This run uses the IHP SG13G2 PDK with a modified .lib file. The gates' delay, capacitance and power values were changed, so the results differ from those of the original IHP SG13G2. The other PDK files (.lef, .gds, wire RC) are unchanged.

<file path="config.mk">
export PLATFORM = ihp-sg13g2
export DESIGN_NAME = signed_reg_bank
export DESIGN_NICKNAME = d
export VERILOG_FILES = /design/src/rtl/signed_reg_bank.sv
export SDC_FILE = /design/constraint.sdc
export NUM_CORES = 1
export LEC_CHECK = 0
export CAP_MARGIN = 10
export CORE_ASPECT_RATIO = 0.9
export CORE_MARGIN = 22
export CORE_UTILIZATION = 37
export DETAILED_ROUTE_END_ITERATION = 6
export DONT_BUFFER_PORTS = 1
export LIB_FILES = /design/modified/sg13g2_stdcell_typ_1p20V_25C.lib
export PLACE_DENSITY = 0.6
export RECOVER_POWER = 100
export SKIP_CTS_REPAIR_TIMING = 1
export SKIP_LAST_GASP = 1
export SLEW_MARGIN = 20
export SYNTH_ARGS = -nofsm -noshare
export SYNTH_HDL_FRONTEND = slang
export SYNTH_SLANG_ARGS = --single-unit
</file>
<file path="constraint.sdc">
create_clock -name clk -period 2.76 [get_ports clk]
set_input_delay 0.276 -clock clk [delete_from_list [all_inputs] [get_ports clk]]
set_output_delay 0.276 -clock clk [all_outputs]
set_load 0.02 [all_outputs]
</file>
<file path="src/rtl/signed_reg_bank.sv">
// Signed register bank with a read-old dual read port, one saturating
// write/operate port, a sticky saturation flag and a sequential flush sweep
// that clears one entry per clock.
module signed_reg_bank #(
  parameter int WIDTH = 16,
  parameter int DEPTH = 8,
  localparam int AW = (DEPTH > 1) ? $clog2(DEPTH) : 1
) (
  input  logic             clk,
  input  logic             clr_n,
  input  logic             ld,
  input  logic [1:0]       op,
  input  logic [AW-1:0]    waddr,
  input  logic [WIDTH-1:0] wdata,
  input  logic [AW-1:0]    raddr_a,
  input  logic [AW-1:0]    raddr_b,
  input  logic             flush,
  output logic [WIDTH-1:0] rdata_a,
  output logic [WIDTH-1:0] rdata_b,
  output logic             busy,
  output logic             sat
);

  localparam logic [1:0] OP_LOAD  = 2'b00;
  localparam logic [1:0] OP_ACC   = 2'b01;
  localparam logic [1:0] OP_SUB   = 2'b10;
  localparam logic [1:0] OP_CLEAR = 2'b11;

  localparam logic [WIDTH-1:0] MAX_VAL = {1'b0, {(WIDTH-1){1'b1}}};
  localparam logic [WIDTH-1:0] MIN_VAL = {1'b1, {(WIDTH-1){1'b0}}};

  typedef enum logic {
    IDLE  = 1'b0,
    SWEEP = 1'b1
  } state_t;

  logic [WIDTH-1:0] r_mem [DEPTH];
  state_t           r_state;
  state_t           w_nextState;
  logic [AW-1:0]    r_idx;
  logic [AW-1:0]    w_nextIdx;
  logic             r_sat;

  logic             w_addrOk;
  logic             w_rdOkA;
  logic             w_rdOkB;
  logic             w_wrEn;
  logic             w_clamp;
  logic             w_lastIdx;
  logic [WIDTH-1:0] w_cur;
  logic [WIDTH-1:0] w_wrData;
  logic [WIDTH:0]   w_ext;

  // When DEPTH fills the address space every index is valid; otherwise
  // indices at or above DEPTH are treated as holes.
  if ((1 << AW) == DEPTH) begin : gFullRange
    assign w_addrOk = 1'b1;
    assign w_rdOkA  = 1'b1;
    assign w_rdOkB  = 1'b1;
  end else begin : gPartialRange
    assign w_addrOk = (waddr   < AW'(DEPTH));
    assign w_rdOkA  = (raddr_a < AW'(DEPTH));
    assign w_rdOkB  = (raddr_b < AW'(DEPTH));
  end

  assign w_lastIdx = (r_idx == AW'(DEPTH - 1));

  // Writes are only honoured in IDLE; during a sweep ld is discarded.
  assign w_wrEn = ld && w_addrOk && (r_state == IDLE);

  // Compute the value the addressed entry would take, with one guard bit so
  // signed overflow can be detected and clamped.
  always_comb begin
    w_cur    = w_addrOk ? r_mem[waddr] : '0;
    w_ext    = '0;
    w_wrData = '0;
    w_clamp  = 1'b0;
    case (op)
      OP_LOAD: begin
        w_wrData = wdata;
      end
      OP_ACC, OP_SUB: begin
        if (op == OP_ACC) begin
          w_ext = {w_cur[WIDTH-1], w_cur} + {wdata[WIDTH-1], wdata};
        end else begin
          w_ext = {w_cur[WIDTH-1], w_cur} - {wdata[WIDTH-1], wdata};
        end
        if (w_ext[WIDTH] != w_ext[WIDTH-1]) begin
          w_clamp  = 1'b1;
          w_wrData = w_ext[WIDTH] ? MIN_VAL : MAX_VAL;
        end else begin
          w_wrData = w_ext[WIDTH-1:0];
        end
      end
      OP_CLEAR: begin
        w_wrData = '0;
      end
      default: begin
        w_wrData = '0;
      end
    endcase
  end

  // Next-state logic: flush starts a sweep from entry 0, and the sweep ends
  // on the edge that clears the last entry.
  always_comb begin
    w_nextState = r_state;
    w_nextIdx   = r_idx;
    case (r_state)
      IDLE: begin
        if (flush) begin
          w_nextState = SWEEP;
          w_nextIdx   = '0;
        end
      end
      SWEEP: begin
        if (w_lastIdx) begin
          w_nextState = IDLE;
          w_nextIdx   = '0;
        end else begin
          w_nextIdx = r_idx + AW'(1);
        end
      end
      default: begin
        w_nextState = IDLE;
        w_nextIdx   = '0;
      end
    endcase
  end

  // FSM state and sweep index registers.
  always_ff @(posedge clk or negedge clr_n) begin
    if (!clr_n) begin
      r_state <= IDLE;
      r_idx   <= '0;
    end else begin
      r_state <= w_nextState;
      r_idx   <= w_nextIdx;
    end
  end

  // Entry storage: the sweep owns the array while active, otherwise the
  // write port updates at most one entry per edge.
  always_ff @(posedge clk or negedge clr_n) begin
    if (!clr_n) begin
      for (int i = 0; i < DEPTH; i++) begin
        r_mem[i] <= '0;
      end
    end else if (r_state == SWEEP) begin
      r_mem[r_idx] <= '0;
    end else if (w_wrEn) begin
      r_mem[waddr] <= w_wrData;
    end
  end

  // Sticky saturation flag: a flush start clears it even if a clamping
  // write lands on the same edge.
  always_ff @(posedge clk or negedge clr_n) begin
    if (!clr_n) begin
      r_sat <= 1'b0;
    end else if ((r_state == IDLE) && flush) begin
      r_sat <= 1'b0;
    end else if (w_wrEn && w_clamp) begin
      r_sat <= 1'b1;
    end
  end

  assign rdata_a = w_rdOkA ? r_mem[raddr_a] : '0;
  assign rdata_b = w_rdOkB ? r_mem[raddr_b] : '0;
  assign busy    = (r_state == SWEEP);
  assign sat     = r_sat;

endmodule

</file>
<file path="ihp-sg13g2_excerpts/config.mk">
# Excerpt of ihp-sg13g2/config.mk
# A value set with ?= is a default, which the design's own settings replace.
export DONT_USE_CELLS += \
sg13g2_lgcp_1 \
sg13g2_sighold \
sg13g2_slgcp_1 \
sg13g2_dfrbp_2
export IO_PLACER_V ?= Metal2
export IO_PLACER_H ?= Metal3
export MIN_ROUTING_LAYER    ?= Metal2
export MAX_ROUTING_LAYER    ?= Metal5
</file>
<file path="ihp-sg13g2_excerpts/tech.lef">
# Excerpt of ihp-sg13g2/lef/sg13g2_tech.lef
LAYER Metal2
  TYPE ROUTING ;
  DIRECTION VERTICAL ;
  PITCH 0.48 ;
  WIDTH 0.20 ;
END Metal2
LAYER Metal3
  TYPE ROUTING ;
  DIRECTION HORIZONTAL ;
  PITCH 0.42 ;
  WIDTH 0.20 ;
END Metal3
LAYER Metal4
  TYPE ROUTING ;
  DIRECTION VERTICAL ;
  PITCH 0.48 ;
  WIDTH 0.20 ;
END Metal4
LAYER Metal5
  TYPE ROUTING ;
  DIRECTION HORIZONTAL ;
  PITCH 0.42 ;
  WIDTH 0.20 ;
END Metal5
# Excerpt of ihp-sg13g2/lef/sg13g2_stdcell.lef
SITE CoreSite
  CLASS CORE ;
  SIZE 0.48 BY 3.78 ;
END CoreSite
</file>
<file path="ihp-sg13g2_excerpts/setRC.tcl">
# Excerpt of ihp-sg13g2/setRC.tcl
# kohm/um and pF/um, for estimates until the routed wires are extracted.
set_layer_rc -layer Metal2 -resistance 2.53519E-03 -capacitance 1.69121E-04
set_layer_rc -layer Metal3 -resistance 1.54329E-03 -capacitance 1.82832E-04
set_layer_rc -layer Metal4 -resistance 6.31424E-04 -capacitance 1.66454E-04
set_layer_rc -layer Metal5 -resistance 6.84051E-04 -capacitance 8.57431E-05
set_wire_rc -signal -resistance 2.07259E-03 -capacitance 1.73072E-04
set_wire_rc -clock -resistance 2.48603E-03 -capacitance 1.44812E-04
</file>
<file path="ihp-sg13g2_excerpts/modified/cells.lib">
/* modified .lib (not the original values) */
/* Excerpt of the modified library that the flow read. It holds, for a selection of cell families,
   the type with the most total area after synthesis (run 1). Some cells of the worst setup path
   after layout (run 1) are included. Some of that path's arcs have their delay table, with only the
   index points near the path's slews and loads. Where several tables fit an arc's edges, the
   slowest sets its delay; tables that set no delay on this path are left out. The other tables are
   samples, cut to their first index points. Everything else is left out. */
/* /design/modified/sg13g2_stdcell_typ_1p20V_25C.lib (modified) */
library (sg13g2_stdcell_typ_1p20V_25C) {
  delay_model : table_lookup;
  capacitive_load_unit (1,pf);
  leakage_power_unit : "1pW";
  time_unit : "1ns";
  voltage_unit : "1V";
  nom_voltage : 1.2;
  power_lut_template (POWER_7x7ds1) {
    variable_1 : input_transition_time;
    variable_2 : total_output_net_capacitance;
  }
  lu_table_template (TIMING_DELAY_7x7ds1) {
    variable_1 : input_net_transition;
    variable_2 : total_output_net_capacitance;
  }
  power_lut_template (passive_POWER_7x1ds1) {
    variable_1 : input_transition_time;
  }
  cell (sg13g2_a21o_1) {
    area : 12.7008;
    cell_leakage_power : 99.7265;
    pin (X) {
      direction : "output";
      function : "((A1*A2)+B1)";
      timing () {
        related_pin : "B1";
        timing_sense : positive_unate;
        timing_type : combinational;
        when : "(A1 * !A2)";
        cell_fall (TIMING_DELAY_7x7ds1) {
          index_1 ("0.0186, 0.0966, 0.174");
          index_2 ("0.001, 0.0234, 0.039");
          values ( \
            "0.0522813, 0.0897567, 0.110607", \
            "0.071079, 0.10877, 0.129805", \
            "0.0847716, 0.123344, 0.14449" \
          );
        }
      }
      internal_power () {
        related_pin : "B1";
        rise_power (POWER_7x7ds1) {
          index_1 ("0.0186, 0.0966, 0.174");
          index_2 ("0.001, 0.0234, 0.039");
          values ( \
            "0.00436025, 0.00465057, 0.00465157", \
            "0.00411187, 0.00435826, 0.00445181", \
            "0.00411681, 0.0042809, 0.00429172" \
          );
        }
      }
    }
    pin (A1) {
      direction : "input";
      capacitance : 0.00211971;
      rise_capacitance : 0.00211378;
      fall_capacitance : 0.00212565;
    }
    pin (A2) {
      direction : "input";
      capacitance : 0.00218973;
      rise_capacitance : 0.00222408;
      fall_capacitance : 0.00215536;
    }
    pin (B1) {
      direction : "input";
      capacitance : 0.00205267;
      rise_capacitance : 0.00210285;
      fall_capacitance : 0.0020025;
    }
  }
  cell (sg13g2_and2_1) {
    area : 9.072;
    cell_leakage_power : 82.566;
    pin (X) {
      direction : "output";
      function : "(A*B)";
      timing () {
        related_pin : "A";
        timing_sense : positive_unate;
        timing_type : combinational;
        cell_rise (TIMING_DELAY_7x7ds1) {
          index_1 ("0.0186, 0.0966");
          index_2 ("0.001, 0.0234, 0.039");
          values ( \
            "0.0397785, 0.0810492, 0.107271", \
            "0.0590923, 0.100947, 0.127123" \
          );
        }
      }
    }
    pin (A) {
      direction : "input";
      capacitance : 0.00239001;
      rise_capacitance : 0.00239171;
      fall_capacitance : 0.0023883;
    }
    pin (B) {
      direction : "input";
      capacitance : 0.00238395;
      rise_capacitance : 0.00243413;
      fall_capacitance : 0.00233378;
    }
  }
  cell (sg13g2_buf_1) {
    area : 7.2576;
    cell_leakage_power : 50.7458;
    pin (X) {
      direction : "output";
      function : "A";
      timing () {
        related_pin : "A";
        timing_sense : positive_unate;
        timing_type : combinational;
        cell_rise (TIMING_DELAY_7x7ds1) {
          index_1 ("0.0186, 0.0966, 0.174, 0.3294, 0.6408");
          index_2 ("0.001, 0.0234, 0.039, 0.0648");
          values ( \
            "0.0347906, 0.0807205, 0.111224, 0.161573", \
            "0.058082, 0.10446, 0.135012, 0.185283", \
            "0.0726516, 0.119545, 0.15004, 0.200395", \
            "0.0930356, 0.141893, 0.17233, 0.222458", \
            "0.120439, 0.174306, 0.204482, 0.254546" \
          );
        }
      }
    }
    pin (A) {
      direction : "input";
      capacitance : 0.00233129;
      rise_capacitance : 0.00236151;
      fall_capacitance : 0.00230107;
    }
  }
  cell (sg13g2_dfrbpq_1) {
    area : 48.9888;
    cell_leakage_power : 224.627;
    pin (Q) {
      direction : "output";
      function : "IQ";
      timing () {
        related_pin : "CLK";
        timing_sense : non_unate;
        timing_type : rising_edge;
        cell_rise (TIMING_DELAY_7x7ds1) {
          index_1 ("0.0186, 0.0966, 0.174");
          index_2 ("0.001, 0.0234");
          values ( \
            "0.121923, 0.172814", \
            "0.151229, 0.202568", \
            "0.171251, 0.222495" \
          );
        }
      }
    }
    pin (CLK) {
      direction : "input";
      capacitance : 0.00196647;
      rise_capacitance : 0.00210824;
      fall_capacitance : 0.00180108;
      internal_power () {
        rise_power (passive_POWER_7x1ds1) {
          index_1 ("0.0186, 0.0966");
          values ( \
            "0.0112677, 0.0108737" \
          );
        }
      }
    }
    pin (D) {
      direction : "input";
      capacitance : 0.00100793;
      rise_capacitance : 0.00100077;
      fall_capacitance : 0.0010151;
    }
    pin (RESET_B) {
      direction : "input";
      capacitance : 0.00361153;
      rise_capacitance : 0.00361858;
      fall_capacitance : 0.00360565;
    }
    ff (IQ,IQN) {
      clear : "RESET_B'";
      clocked_on : "CLK";
      next_state : "D";
    }
  }
  cell (sg13g2_inv_1) {
    area : 5.4432;
    cell_leakage_power : 32.1316;
    pin (Y) {
      direction : "output";
      function : "!(A)";
      timing () {
        related_pin : "A";
        timing_sense : negative_unate;
        timing_type : combinational;
        cell_rise (TIMING_DELAY_7x7ds1) {
          index_1 ("0.0186, 0.0966, 0.174");
          index_2 ("0.001, 0.0234, 0.039");
          values ( \
            "0.013984, 0.0577299, 0.0871332", \
            "0.0270867, 0.0866177, 0.117193", \
            "0.0336323, 0.1095, 0.143641" \
          );
        }
      }
    }
    pin (A) {
      direction : "input";
      capacitance : 0.00229396;
      rise_capacitance : 0.00233536;
      fall_capacitance : 0.00225257;
    }
  }
  cell (sg13g2_mux4_1) {
    area : 38.1024;
    cell_leakage_power : 190.64;
    pin (X) {
      direction : "output";
      function : "(A0*(!S0*!S1))+(A1*(S0*!S1))+(A2*(!S0*S1))+(A3*(S0*S1))";
      timing () {
        related_pin : "A0";
        timing_sense : positive_unate;
        timing_type : combinational;
        cell_rise (TIMING_DELAY_7x7ds1) {
          index_1 ("0.0186, 0.0966, 0.174");
          index_2 ("0.001, 0.0234");
          values ( \
            "0.0907454, 0.143336", \
            "0.112494, 0.165174", \
            "0.130682, 0.183987" \
          );
        }
      }
      internal_power () {
        related_pin : "S1";
        rise_power (POWER_7x7ds1) {
          index_1 ("0.0186, 0.0966, 0.174");
          index_2 ("0.001, 0.0234");
          values ( \
            "0.00736211, 0.00765831", \
            "0.00765257, 0.00801135", \
            "0.0079218, 0.00819316" \
          );
        }
      }
    }
    pin (A0) {
      direction : "input";
      capacitance : 0.00250416;
      rise_capacitance : 0.00254329;
      fall_capacitance : 0.00246503;
    }
    pin (A1) {
      direction : "input";
      capacitance : 0.00248377;
      rise_capacitance : 0.0025205;
      fall_capacitance : 0.00244705;
    }
    pin (A2) {
      direction : "input";
      capacitance : 0.00250295;
      rise_capacitance : 0.00254052;
      fall_capacitance : 0.00246537;
    }
    pin (A3) {
      direction : "input";
      capacitance : 0.00255853;
      rise_capacitance : 0.00259505;
      fall_capacitance : 0.002522;
    }
    pin (S0) {
      direction : "input";
      capacitance : 0.0074239;
      rise_capacitance : 0.00884759;
      fall_capacitance : 0.00600021;
    }
    pin (S1) {
      direction : "input";
      capacitance : 0.00451624;
      rise_capacitance : 0.00456597;
      fall_capacitance : 0.00446652;
    }
  }
  cell (sg13g2_nand2_1) {
    area : 7.2576;
    cell_leakage_power : 59.3093;
    pin (Y) {
      direction : "output";
      function : "!(A*B)";
    }
    pin (A) {
      direction : "input";
      capacitance : 0.00305909;
      rise_capacitance : 0.0031033;
      fall_capacitance : 0.00301487;
    }
    pin (B) {
      direction : "input";
      capacitance : 0.00315681;
      rise_capacitance : 0.00328179;
      fall_capacitance : 0.00303181;
    }
  }
  cell (sg13g2_nand4_1) {
    area : 10.8864;
    pin (Y) {
      direction : "output";
      function : "!(A*B*C*D)";
      timing () {
        related_pin : "B";
        timing_sense : negative_unate;
        timing_type : combinational;
        cell_rise (TIMING_DELAY_7x7ds1) {
          index_1 ("0.0186, 0.0966, 0.174");
          index_2 ("0.001, 0.0234");
          values ( \
            "0.0184336, 0.0558475", \
            "0.0353333, 0.0815215", \
            "0.0447356, 0.102351" \
          );
        }
      }
    }
    pin (A) {
      direction : "input";
      capacitance : 0.00304329;
      rise_capacitance : 0.00307662;
      fall_capacitance : 0.00300995;
    }
    pin (B) {
      direction : "input";
      capacitance : 0.00319096;
      rise_capacitance : 0.0032934;
      fall_capacitance : 0.00308851;
    }
    pin (C) {
      direction : "input";
      capacitance : 0.00321081;
      rise_capacitance : 0.00332673;
      fall_capacitance : 0.0030949;
    }
    pin (D) {
      direction : "input";
      capacitance : 0.0031793;
      rise_capacitance : 0.00330855;
      fall_capacitance : 0.00305007;
    }
  }
  cell (sg13g2_nor2_1) {
    area : 7.2576;
    cell_leakage_power : 42.291;
    pin (Y) {
      direction : "output";
      function : "!(A+B)";
      timing () {
        related_pin : "B";
        timing_sense : negative_unate;
        timing_type : combinational;
        cell_fall (TIMING_DELAY_7x7ds1) {
          index_1 ("0.0186, 0.0966");
          index_2 ("0.001, 0.0234");
          values ( \
            "0.0182091, 0.0612047", \
            "0.0358531, 0.0994182" \
          );
        }
      }
    }
    pin (A) {
      direction : "input";
      capacitance : 0.00285824;
      rise_capacitance : 0.00283145;
      fall_capacitance : 0.00288503;
    }
    pin (B) {
      direction : "input";
      capacitance : 0.00274392;
      rise_capacitance : 0.0028132;
      fall_capacitance : 0.00267462;
    }
  }
  cell (sg13g2_o21ai_1) {
    area : 9.072;
    cell_leakage_power : 65.8528;
    pin (Y) {
      direction : "output";
      function : "!((A1+A2)*B1)";
      timing () {
        related_pin : "A1";
        timing_sense : negative_unate;
        timing_type : combinational;
        cell_rise (TIMING_DELAY_7x7ds1) {
          index_1 ("0.0186, 0.0966, 0.174");
          index_2 ("0.001, 0.0234, 0.039, 0.0648");
          values ( \
            "0.0481259, 0.161011, 0.238308, 0.365773", \
            "0.0686508, 0.184343, 0.261844, 0.389488", \
            "0.0819965, 0.204311, 0.282095, 0.409891" \
          );
        }
      }
    }
    pin (A1) {
      direction : "input";
      capacitance : 0.00357384;
      rise_capacitance : 0.00367203;
      fall_capacitance : 0.00347566;
    }
    pin (A2) {
      direction : "input";
      capacitance : 0.00354104;
      rise_capacitance : 0.00373919;
      fall_capacitance : 0.00334288;
    }
    pin (B1) {
      direction : "input";
      capacitance : 0.00340221;
      rise_capacitance : 0.0034976;
      fall_capacitance : 0.00330682;
    }
  }
  cell (sg13g2_or2_1) {
    area : 9.072;
    cell_leakage_power : 71.2349;
    pin (X) {
      direction : "output";
      function : "(A+B)";
      timing () {
        related_pin : "A";
        timing_sense : positive_unate;
        timing_type : combinational;
        cell_rise (TIMING_DELAY_7x7ds1) {
          index_1 ("0.0186, 0.0966, 0.174");
          index_2 ("0.001, 0.0234, 0.039");
          values ( \
            "0.049039, 0.106437, 0.144223", \
            "0.0813714, 0.139224, 0.177057", \
            "0.102222, 0.160832, 0.198629" \
          );
        }
      }
    }
    pin (A) {
      direction : "input";
      capacitance : 0.00212313;
      rise_capacitance : 0.002115;
      fall_capacitance : 0.00213124;
    }
    pin (B) {
      direction : "input";
      capacitance : 0.00197552;
      rise_capacitance : 0.00202011;
      fall_capacitance : 0.00193093;
    }
  }
  cell (sg13g2_xnor2_1) {
    area : 14.5152;
    cell_leakage_power : 99.3312;
    pin (Y) {
      direction : "output";
      function : "!(A^B)";
      timing () {
        related_pin : "B";
        timing_sense : positive_unate;
        timing_type : combinational;
        when : "A";
        cell_fall (TIMING_DELAY_7x7ds1) {
          index_1 ("0.0186, 0.0966");
          index_2 ("0.001, 0.0234");
          values ( \
            "0.0597101, 0.135448", \
            "0.0862851, 0.164025" \
          );
        }
      }
    }
    pin (A) {
      direction : "input";
      capacitance : 0.0047223;
      rise_capacitance : 0.00475018;
      fall_capacitance : 0.00469442;
    }
    pin (B) {
      direction : "input";
      capacitance : 0.00427418;
      rise_capacitance : 0.00429207;
      fall_capacitance : 0.00425629;
    }
  }
}
</file>
The following results are with the modified .lib, not the original.
# Word level (Yosys, flattened, before mapping)
# Cells that the tools add are included.
# classes
add_sub_neg	3
order_cmp	6
eq_ne	6
n_mux	31
bitwise_logic	7
reduce_logical	9
# ops
op	n
2-to-1 mux 128 bit	2
2-to-1 mux 16 bit	10
binary-select mux 16 bit (select 3 bit)	3
AND 128 bit	1
bitwise mux 128 bit	1
inverter 128 bit	1
demux 16 bit (select 3 bit)	2
case mux 16 bit (3 select lines)	1
2-to-1 mux 17 bit	2
adder 16 x 16 -> 17 bit	1
subtractor 16 x 16 -> 17 bit	1
>= comparator 4 bit, second input constant	4
inverter 3 -> 4 bit	4
less-than comparator 4 x 1 -> 1 bit, second input constant	2
2-to-1 mux 1 bit	6
2-to-1 mux 3 bit	2
case mux 3 bit (2 select lines)	1
logical AND 1 bit	5
== test 2 bit, second input constant	2
nonzero test 2 bit	2
adder 3 x 1 -> 3 bit, second input constant	1
== test 3 bit, second input constant	1
== test 2 x 1 -> 1 bit, second input constant	1
zero test 2 bit	1
other kinds (5)	5
# word_totals
register_bits	133
input_bits	31
word_cells	73

# Logic depth before layout (Yosys ltp)
# Gate-level depths: netlist (run 1).
# logic_depth
depth_word	13
ltp_mapped	20

# Worst setup path before layout (run 1)
# No wires, ideal clock.
# synth_path
path_type	input to register
startpoint	input waddr[0]
endpoint	register r_mem[34] in the netlist's numbering
arrival_time_ns	1.465
required_time_ns	2.670
setup_slack_ns	1.205
stages	18
cell_sequence	buf_4 > buf_8 > buf_8 > mux2_1 > mux4_1 > a221oi_1 > a21oi_1 > nor4_2 > a21oi_1 > o21ai_1 > a21o_1 > a21oi_2 > o21ai_1 > buf_4 > buf_16 > buf_8 > a21oi_2 > a21o_1
# synth_via
elab_chain_len	13
word_cells_on_any_way	20
# synth_lines
element	line_no	source
from (decl)	13	input logic [AW-1:0] waddr,
inverter 3 -> 4 bit (implied by the code) (*)	74, 152	
binary-select mux 16 bit (select 3 bit)	74	w_cur = w_addrOk ? r_mem[waddr] : '0;
2-to-1 mux 16 bit (implied by the code) (2 in a row)	74	
subtractor 16 x 16 -> 17 bit or adder 16 x 16 -> 17 bit (tied branches)	86, 84	
2-to-1 mux 17 bit	83	if (op == OP_ACC) begin
2-to-1 mux 17 bit	78	case (op)
2-to-1 mux 16 bit or != test 1 bit (tied branches)	90, 88	
2-to-1 mux 16 bit	88	if (w_ext[WIDTH] != w_ext[WIDTH-1]) begin
case mux 16 bit (3 select lines)	78	
bitwise mux 128 bit (*)	152	r_mem[waddr] <= w_wrData;
2-to-1 mux 128 bit (*)	151	end else if (w_wrEn) begin
2-to-1 mux 128 bit (*)	149	end else if (r_state == SWEEP) begin
to (signal, indexed assignment)	152	
to (decl)	37	logic [WIDTH-1:0] r_mem [DEPTH];
# Mark *: on every way between the ends. The rest lies on a longest branch, timed or not. The select of a mux whose other input is x is not followed.
# A chain may end at the register's enable or synchronous reset.

# Worst setup path after layout (run 1)
# layout_path
startpoint	input wdata[0]
endpoint	register r_mem[5] in the netlist's numbering
# layout_via
elab_chain_len	9
word_cells_on_any_way	11
# layout_lines
element	line_no	source
from (decl)	14	input logic [WIDTH-1:0] wdata,
subtractor 16 x 16 -> 17 bit or adder 16 x 16 -> 17 bit (tied branches)	86, 84	
2-to-1 mux 17 bit (*)	83	
2-to-1 mux 17 bit (*)	78	
2-to-1 mux 16 bit or != test 1 bit (tied branches)	90, 88	
2-to-1 mux 16 bit (*)	88	
case mux 16 bit (3 select lines) (*)	78	
bitwise mux 128 bit (*)	152	
2-to-1 mux 128 bit (*)	151	
2-to-1 mux 128 bit (*)	149	
# Marked as above.

# Use of the excerpt's cells after synthesis (run 1)
# synth_cell_usage
cell	n	total_area_um2
dfrbpq_1	133	6515.5
mux4_1	77	2933.9
a21o_1	93	1181.2
o21ai_1	86	780.2
nand2_1	98	711.2
buf_1	70	508.0
xnor2_1	32	464.5
and2_1	48	435.5
nor2_1	58	420.9
inv_1	34	185.1
nand4_1	12	130.6
or2_1	11	99.8
other types (28)	388	5143.0
total	1140	19509.4

# Slew, load and delay along the final worst setup path (run 1)
# Loads are pin plus wire capacitance. Wire resistance can move a delay away from a plain table lookup.
# layout_launch
path_type	input to register
port_arrival_ns	0.2760
# layout_arcs
cell	pins	edge_in_out	input_wire_delay_ns	input_transition_ns	output_load_pF	cell_delay_ns
nor4_2	A->Y	fall->rise	0.0012	0.0024	0.0446	0.3039
buf_1	A->X	rise->rise	0.0019	0.3459	0.0236	0.1440
nor2_1	B->Y	rise->fall	0.0003	0.0733	0.0119	0.0584
xnor2_1	B->Y	fall->fall	0.0001	0.0607	0.0111	0.1086
xnor2_1	B->Y	fall->fall	0.0002	0.0678	0.0137	0.1201
nand4_1	B->Y	fall->rise	0.0001	0.0944	0.0064	0.0458
a21oi_1	A2->Y	rise->fall	0.0000	0.0336	0.0251	0.0883
o21ai_1	A1->Y	fall->rise	0.0004	0.0914	0.0094	0.1108
a21o_1	A2->X	rise->rise	0.0001	0.0929	0.0088	0.0818
a21oi_1	A1->Y	rise->fall	0.0001	0.0288	0.0210	0.0748
o21ai_1	A1->Y	fall->rise	0.0002	0.0785	0.0593	0.3559
buf_1	A->X	rise->rise	0.0024	0.4308	0.0458	0.1953
buf_1	A->X	rise->rise	0.0006	0.1351	0.0352	0.1346
a21oi_1	A1->Y	rise->fall	0.0009	0.1046	0.0040	0.0494
a21o_1	B1->X	fall->fall	0.0000	0.0399	0.0069	0.0672
# layout_path_end
arrival_time_ns	2.2234
required_time_ns	2.9137
setup_slack_ns	0.6903

The following results are with the modified .lib, not the original.
==> impl_metrics.env, run 1 <==
export IMPL_status="finished, violations left"
export IMPL_violations="fanout limit"
export IMPL_path_class="in2reg"
export IMPL_drtIter0Drc=538
export IMPL_ios=65
export IMPL_ys_top_cells_by_area="dfrbpq_1, mux4_1, mux2_1"
export IMPL_antenna_found_initial=0
export IMPL_ys_types=40
export IMPL_area_delta_synth_final_pct=1.572
export IMPL_peakVddDrop_mv=6.676
export IMPL_chipWidth_um=286.1
export IMPL_holdPathStages=1
export IMPL_synth_fp_nets=1171
export IMPL_yosysTopAreaCellShare_pct=33.40
export IMPL_reg2regPathDepth=14
export IMPL_ys_ff_latch=133
export IMPL_grt_usage_pct=8.956
export IMPL_synthMuxAreaShare_pct=21.18
export IMPL_period_minus_slack_ns=2.070
export IMPL_antenna_cells=0
export IMPL_syn_instance_count=1140
export IMPL_hold_path_class="in2reg"
export IMPL_grt_overflow_total=0
export IMPL_rows=57
export IMPL_nets=1147
export IMPL_rsz0062_at_grt="false"
export IMPL_multi_input_area_mm2=0.01124
export IMPL_clock_sinks=133
export IMPL_dominantRegCellSynth="dfrbpq_1"
export IMPL_drc=0
export IMPL_cts_tree="built"
export IMPL_viasPerCell=8.006
export IMPL_firstDrtPassIters=5
export IMPL_clk_pin_slew_worst_paths_ns=0.02
export IMPL_io_buffers=0
export IMPL_avgRoutedWirePerCell_um=45.89
export IMPL_synth_simple_gate_area_share_pct=16.14
export IMPL_wl_metal4_um=1770
export IMPL_n_fill_cell=3176
export IMPL_tns_ns=0
export IMPL_core_area_mm2=0.05212
export IMPL_dp_hpwl_um=35860
export IMPL_leakagePower_uw=1.277
export IMPL_arrival_ns=2.22
export IMPL_crit_fanout=9
export IMPL_synth_top_area_cell="dfrbpq_1"
export IMPL_gp_congestion=0.4933
export IMPL_critical_path_required_ns=2.91
export IMPL_finalCritPeriodShare_pct=74.99
export IMPL_slew_headroom_pct=80.64
export IMPL_setup_worst_path_end_class="flip-flop"
export IMPL_first_global_vias=9105
export IMPL_fmax_mhz=483.2
export IMPL_setup_ws_ns=0.6903
export IMPL_htreeDepth=5
export IMPL_wl_metal2_um=24170
export IMPL_start_kind="input pin"
export IMPL_pre_cts_slack_ns=0.4757
export IMPL_power_density_mw_per_mm2=366.8
export IMPL_yosysMostFrequentCell="dfrbpq_1"
export IMPL_clockBufferDepth=3
export IMPL_clk_latency_ns=0.25
export IMPL_clockRootBuffer="buf_8"
export IMPL_synthTopCellsByCount="dfrbpq_1, nand2_1, a21o_1"
export IMPL_die_h_um=261.8
export IMPL_grt_first_pass_wirelength_um=74420
export IMPL_grt_max_degree=134
export IMPL_taps=0
export IMPL_die_area_mm2=0.07490
export IMPL_tightestPinTransition_ns=0.4856
export IMPL_drive_gt1_share_pct=6.524
export IMPL_synth_compound_area_share_pct=18.45
export IMPL_ys_warnings_count=1
export IMPL_setup_violations=0
export IMPL_hold_viol_final=0
export IMPL_synth_comb_area_leader="multiplexers"
export IMPL_slew_viol_final=0
export IMPL_syn_area_mm2=0.01951
export IMPL_fanout_violations=1
export IMPL_start_util_pct=37.43
export IMPL_synth_xor_area_share_pct=2.827
export IMPL_avgSynthCellArea_um2=17.11
export IMPL_skew_ns=0.006959
export IMPL_maxCapViolations=0
export IMPL_area_sequential_mm2=0.006516
export IMPL_vias=8959
export IMPL_wirelength_um=51350
export IMPL_dr_wl_metal3_um=25360
export IMPL_ys_seq_area_share_pct=33.40
export IMPL_ant_nets=0
export IMPL_cts_made_buffers=49
==> cell usage in the layout, fill, tap and decap left out, types with 7 or more instances in the layout <==
master / count
nand4_1: 12
a22oi_1: 21
and2_1: 48
buf_1: 45
nand3b_1: 9
a21oi_1: 80
inv_1: 39
nor2_1: 58
nand3_1: 46
buf_16: 16
buf_8: 33
dfrbpq_1: 133
a21oi_2: 9
nand2b_1: 12
and3_1: 7
nor3_1: 15
mux4_1: 77
nand2_1: 98
o21ai_1: 86
a221oi_1: 25
xnor2_1: 32
nor2b_1: 13
mux2_1: 66
or2_1: 11
a21o_1: 93
==> per-layer routing <==
layer   track usage, %  part of all wire (%)  vias up
Metal1               -                     -     4284
Metal2           19.95                    47     4413
Metal3           16.09                    49      257
Metal4          0.1094                   3.4        5
Metal5               0                  0.10        -
==> metrics by stage <==
stage | utilization, % | cells | hold WS (ns) | power (uW) | cell area [um^2]
after floorplan | - | 1140 | 0.2006 | 4743 | 19510
after global placement | 35.45 | 1065 | 0.2077 | 5143 | 18480
after detailed placement | 35.45 | 1065 | 0.2148 | 5154 | 18480
after CTS | 38.38 | 1119 | 0.08370 | 7256 | 20010
after global routing | 38.02 | 1119 | 0.07348 | 7553 | 19820
final | 38.02 | 1119 | 0.09108 | 7269 | 19820
==> where the power goes <==
part / internal (uW) / total, uW / switching (uW)
logic: 666 / 1650 / 987
clock network: 1410 / 2110 / 705
registers: 3240 / 3500 / 260
==> state kept, by name, summed over array words and instances, names as in the netlist <==
name / count
busy: 1
r_idx: 3
r_mem: 128
sat: 1
==> logic make-up after synthesis <==
family,Yosys count
XOR/XNOR,38
flip-flops,133
buffers and inverters,156
multiplexers,143
AND/OR/NAND/NOR,356
AO/OA/AOI/OAI,314
==> final timing paths <==
kind                            startpoint         to  slack (ns)
worst min register to register   r_mem[93]  r_mem[93]        0.22
max in group asynchronous            clr_n  r_mem[94]        2.53
min in group asynchronous            clr_n  r_mem[96]        0.12
worst max-delay path              wdata[0]   r_mem[5]        0.69
worst max register to register  r_mem[100]   r_mem[5]        0.75
worst min-delay path                 flush   r_idx[2]        0.09
==> worst max-delay path, cell delays in order <==
cell	delay (ns)
nor4_2	0.30
buf_1	0.14
nor2_1	0.06
xnor2_1	0.11
xnor2_1	0.12
nand4_1	0.05
a21oi_1	0.09
o21ai_1	0.11
a21o_1	0.08
a21oi_1	0.07
o21ai_1	0.36
buf_1	0.20
buf_1	0.13
a21oi_1	0.05
a21o_1	0.07
==> layout make-up <==
class	count	share of cell area [%]
clock buffer	49	7.590
clock inverter	5	0.1373
inverter	35	0.9705
multi-input combinational	851	56.73
sequential	133	32.88
timing repair buffer	46	1.694
Note: power is estimated with default switching activity, not from simulation.
==> run 2: changes to the inputs <==
clock period = 2 ns   (was 2.76 ns; I/O delays follow)
The following results are with the modified .lib, not the original.
==> impl_metrics.env, run 2 (synthesis gave the netlist of run 1 again) <==
export IMPL_cp_startpoint="r_mem[52]"
export IMPL_clk_pin_slew_worst_paths_ns=0.02
export IMPL_firstDrtPassIters=5
export IMPL_core_area_mm2=0.05212
export IMPL_antenna_cells=0
export IMPL_rows=57
export IMPL_clk_latency_ns=0.25
export IMPL_clock_sinks=133
export IMPL_finalPower_uw=10080
export IMPL_slew_viol_final=0
export IMPL_arrival_ns=1.90
export IMPL_reg_top3="r_mem: 128 flops, r_idx: 3 flops"
export IMPL_chipWidth_um=286.1
export IMPL_setup_worst_path_end_class="flip-flop"
export IMPL_tightestPinTransition_ns=0.5028
export IMPL_finalCritPeriodShare_pct=87.01
export IMPL_viasPerCell=7.926
export IMPL_avgRoutedWirePerCell_um=44.94
export IMPL_grt_first_pass_wirelength_um=74580
export IMPL_clockBufferDepth=3
export IMPL_die_h_um=261.8
export IMPL_ant_nets=0
export IMPL_dp_cells=1088
export IMPL_violations="fanout limit"
export IMPL_wirelength_um=51320
export IMPL_nets=1170
export IMPL_final_cells=1142
export IMPL_grt_overflow_total=0
export IMPL_r2r_slack_ns=0.26
export IMPL_grt_max_degree=134
export IMPL_grt_usage_pct=8.916
export IMPL_final_area_mm2=0.02000
export IMPL_place_area_mm2=0.01869
export IMPL_rr_startpoint="r_mem[52]"
export IMPL_rr_endpoint="r_mem[69]"
export IMPL_layout_commonest_cell="dfrbpq_1"
export IMPL_gp_congestion=0.4965
export IMPL_status="finished, violations left"
export IMPL_area_delta_synth_final_pct=2.520
export IMPL_cp_slowest_cell="dfrbpq_1"
export IMPL_start_kind="flip-flop"
export IMPL_hold_path_class="in2reg"
export IMPL_ios=65
export IMPL_taps=0
export IMPL_first_global_vias=9234
export IMPL_tns_ns=0
export IMPL_fanout_violations=1
export IMPL_crit_family="compound AO/OA/AOI/OAI gates"
export IMPL_hold_viol_final=0
export IMPL_io_buffers=0
export IMPL_max_stage_delay_ns=0.16
export IMPL_fmax_mhz=574.7
export IMPL_cpMostUsedCell="a21oi_1"
export IMPL_cts_made_buffers=49
export IMPL_htreeDepth=5
export IMPL_reg2regPathDepth=15
export IMPL_rsz0062_at_grt="false"
export IMPL_slew_headroom_pct=79.95
export IMPL_dp_hpwl_um=36230
export IMPL_crit_fanout=8
export IMPL_mostFrequentLayoutCells="dfrbpq_1, nand2_1, a21o_1"
export IMPL_drive_gt1_share_pct=6.918
export IMPL_cp_num_cells=15
export IMPL_skew_ns=0.007572
export IMPL_vias=9052
export IMPL_clockRootBuffer="buf_8"
export IMPL_cp_num_buf_inv=3
export IMPL_period_minus_slack_ns=1.740
export IMPL_leakagePower_uw=1.259
export IMPL_antenna_found_initial=0
export IMPL_setup_violations=0
export IMPL_peakVddDrop_mv=11.11
export IMPL_crit_chain="nor2b_1 > mux4_1 > nand3b_1 > xnor2_1 > nand4_1 > a21oi_1 > o21ai_1 > a21o_1 > a21oi_1 > o21ai_1 > buf_1 > buf_1 > buf_2 > a21oi_1 > a21o_1"
export IMPL_critical_path_required_ns=2.16
export IMPL_endpoint="r_mem[69]"
export IMPL_path_class="reg2reg"
export IMPL_maxCapViolations=0
export IMPL_power_density_mw_per_mm2=504.0
export IMPL_cts_tree="built"
export IMPL_drc=0
export IMPL_start_util_pct=37.43
export IMPL_regMostFlops="r_mem"
export IMPL_largest_reg_flops=128
export IMPL_die_area_mm2=0.07490
export IMPL_drtIter0Drc=558
==> run 2: power by group <==
group	internal (uW)	switching, uW
logic	946	1370
registers	4480	354
clock network	1940	993
==> run 2: worst min path at each step <==
stage | start | to | slack [ns] | cells past startpoint
final | flush | r_idx[2] | 0.01 | 1
after global routing | flush | r_idx[2] | 0.003 | 1
after CTS | flush | r_idx[2] | 0.005 | 1
after detailed placement | r_mem[72] | r_mem[72] | 0.21 | 2
after global placement | r_mem[126] | r_mem[126] | 0.21 | 2
after floorplan | r_mem[27] | r_mem[27] | 0.20 | 2
==> run 2: layout make-up <==
type	instances	area (um^2)
Sequential cell	133	6516
Inverter	35	192.3
Fill cell	3255	32120
Multi-Input combinational cell	851	11230
Timing Repair Buffer	69	531.6
Clock inverter	5	27.22
Clock buffer	49	1504
==> run 2: metal layers <==
metal | share of wire (%) | global-route usage, % | vias up | wire length, um
Metal1 | - | - | 4331 | -
Metal2 | 48 | 19.96 | 4478 | 24390
Metal3 | 49 | 15.92 | 243 | 25070
Metal4 | 3.6 | 0.1382 | 0 | 1861
Metal5 | 0 | 0 | - | 0
==> run 2: per-stage QoR <==
stage / hold WS (ns) / setup slack, ns / util [%]
4_1_cts: 0.005275 / 0.3721 / 38.80
5_1_grt: 0.002813 / 0.1474 / 38.37
2_1_floorplan: 0.2006 / 0.5209 / -
3_5_place_dp: 0.2149 / 0.1494 / 35.86
3_3_place_gp: 0.2115 / 0.1682 / 35.86
6_report: 0.01432 / 0.2599 / 38.37
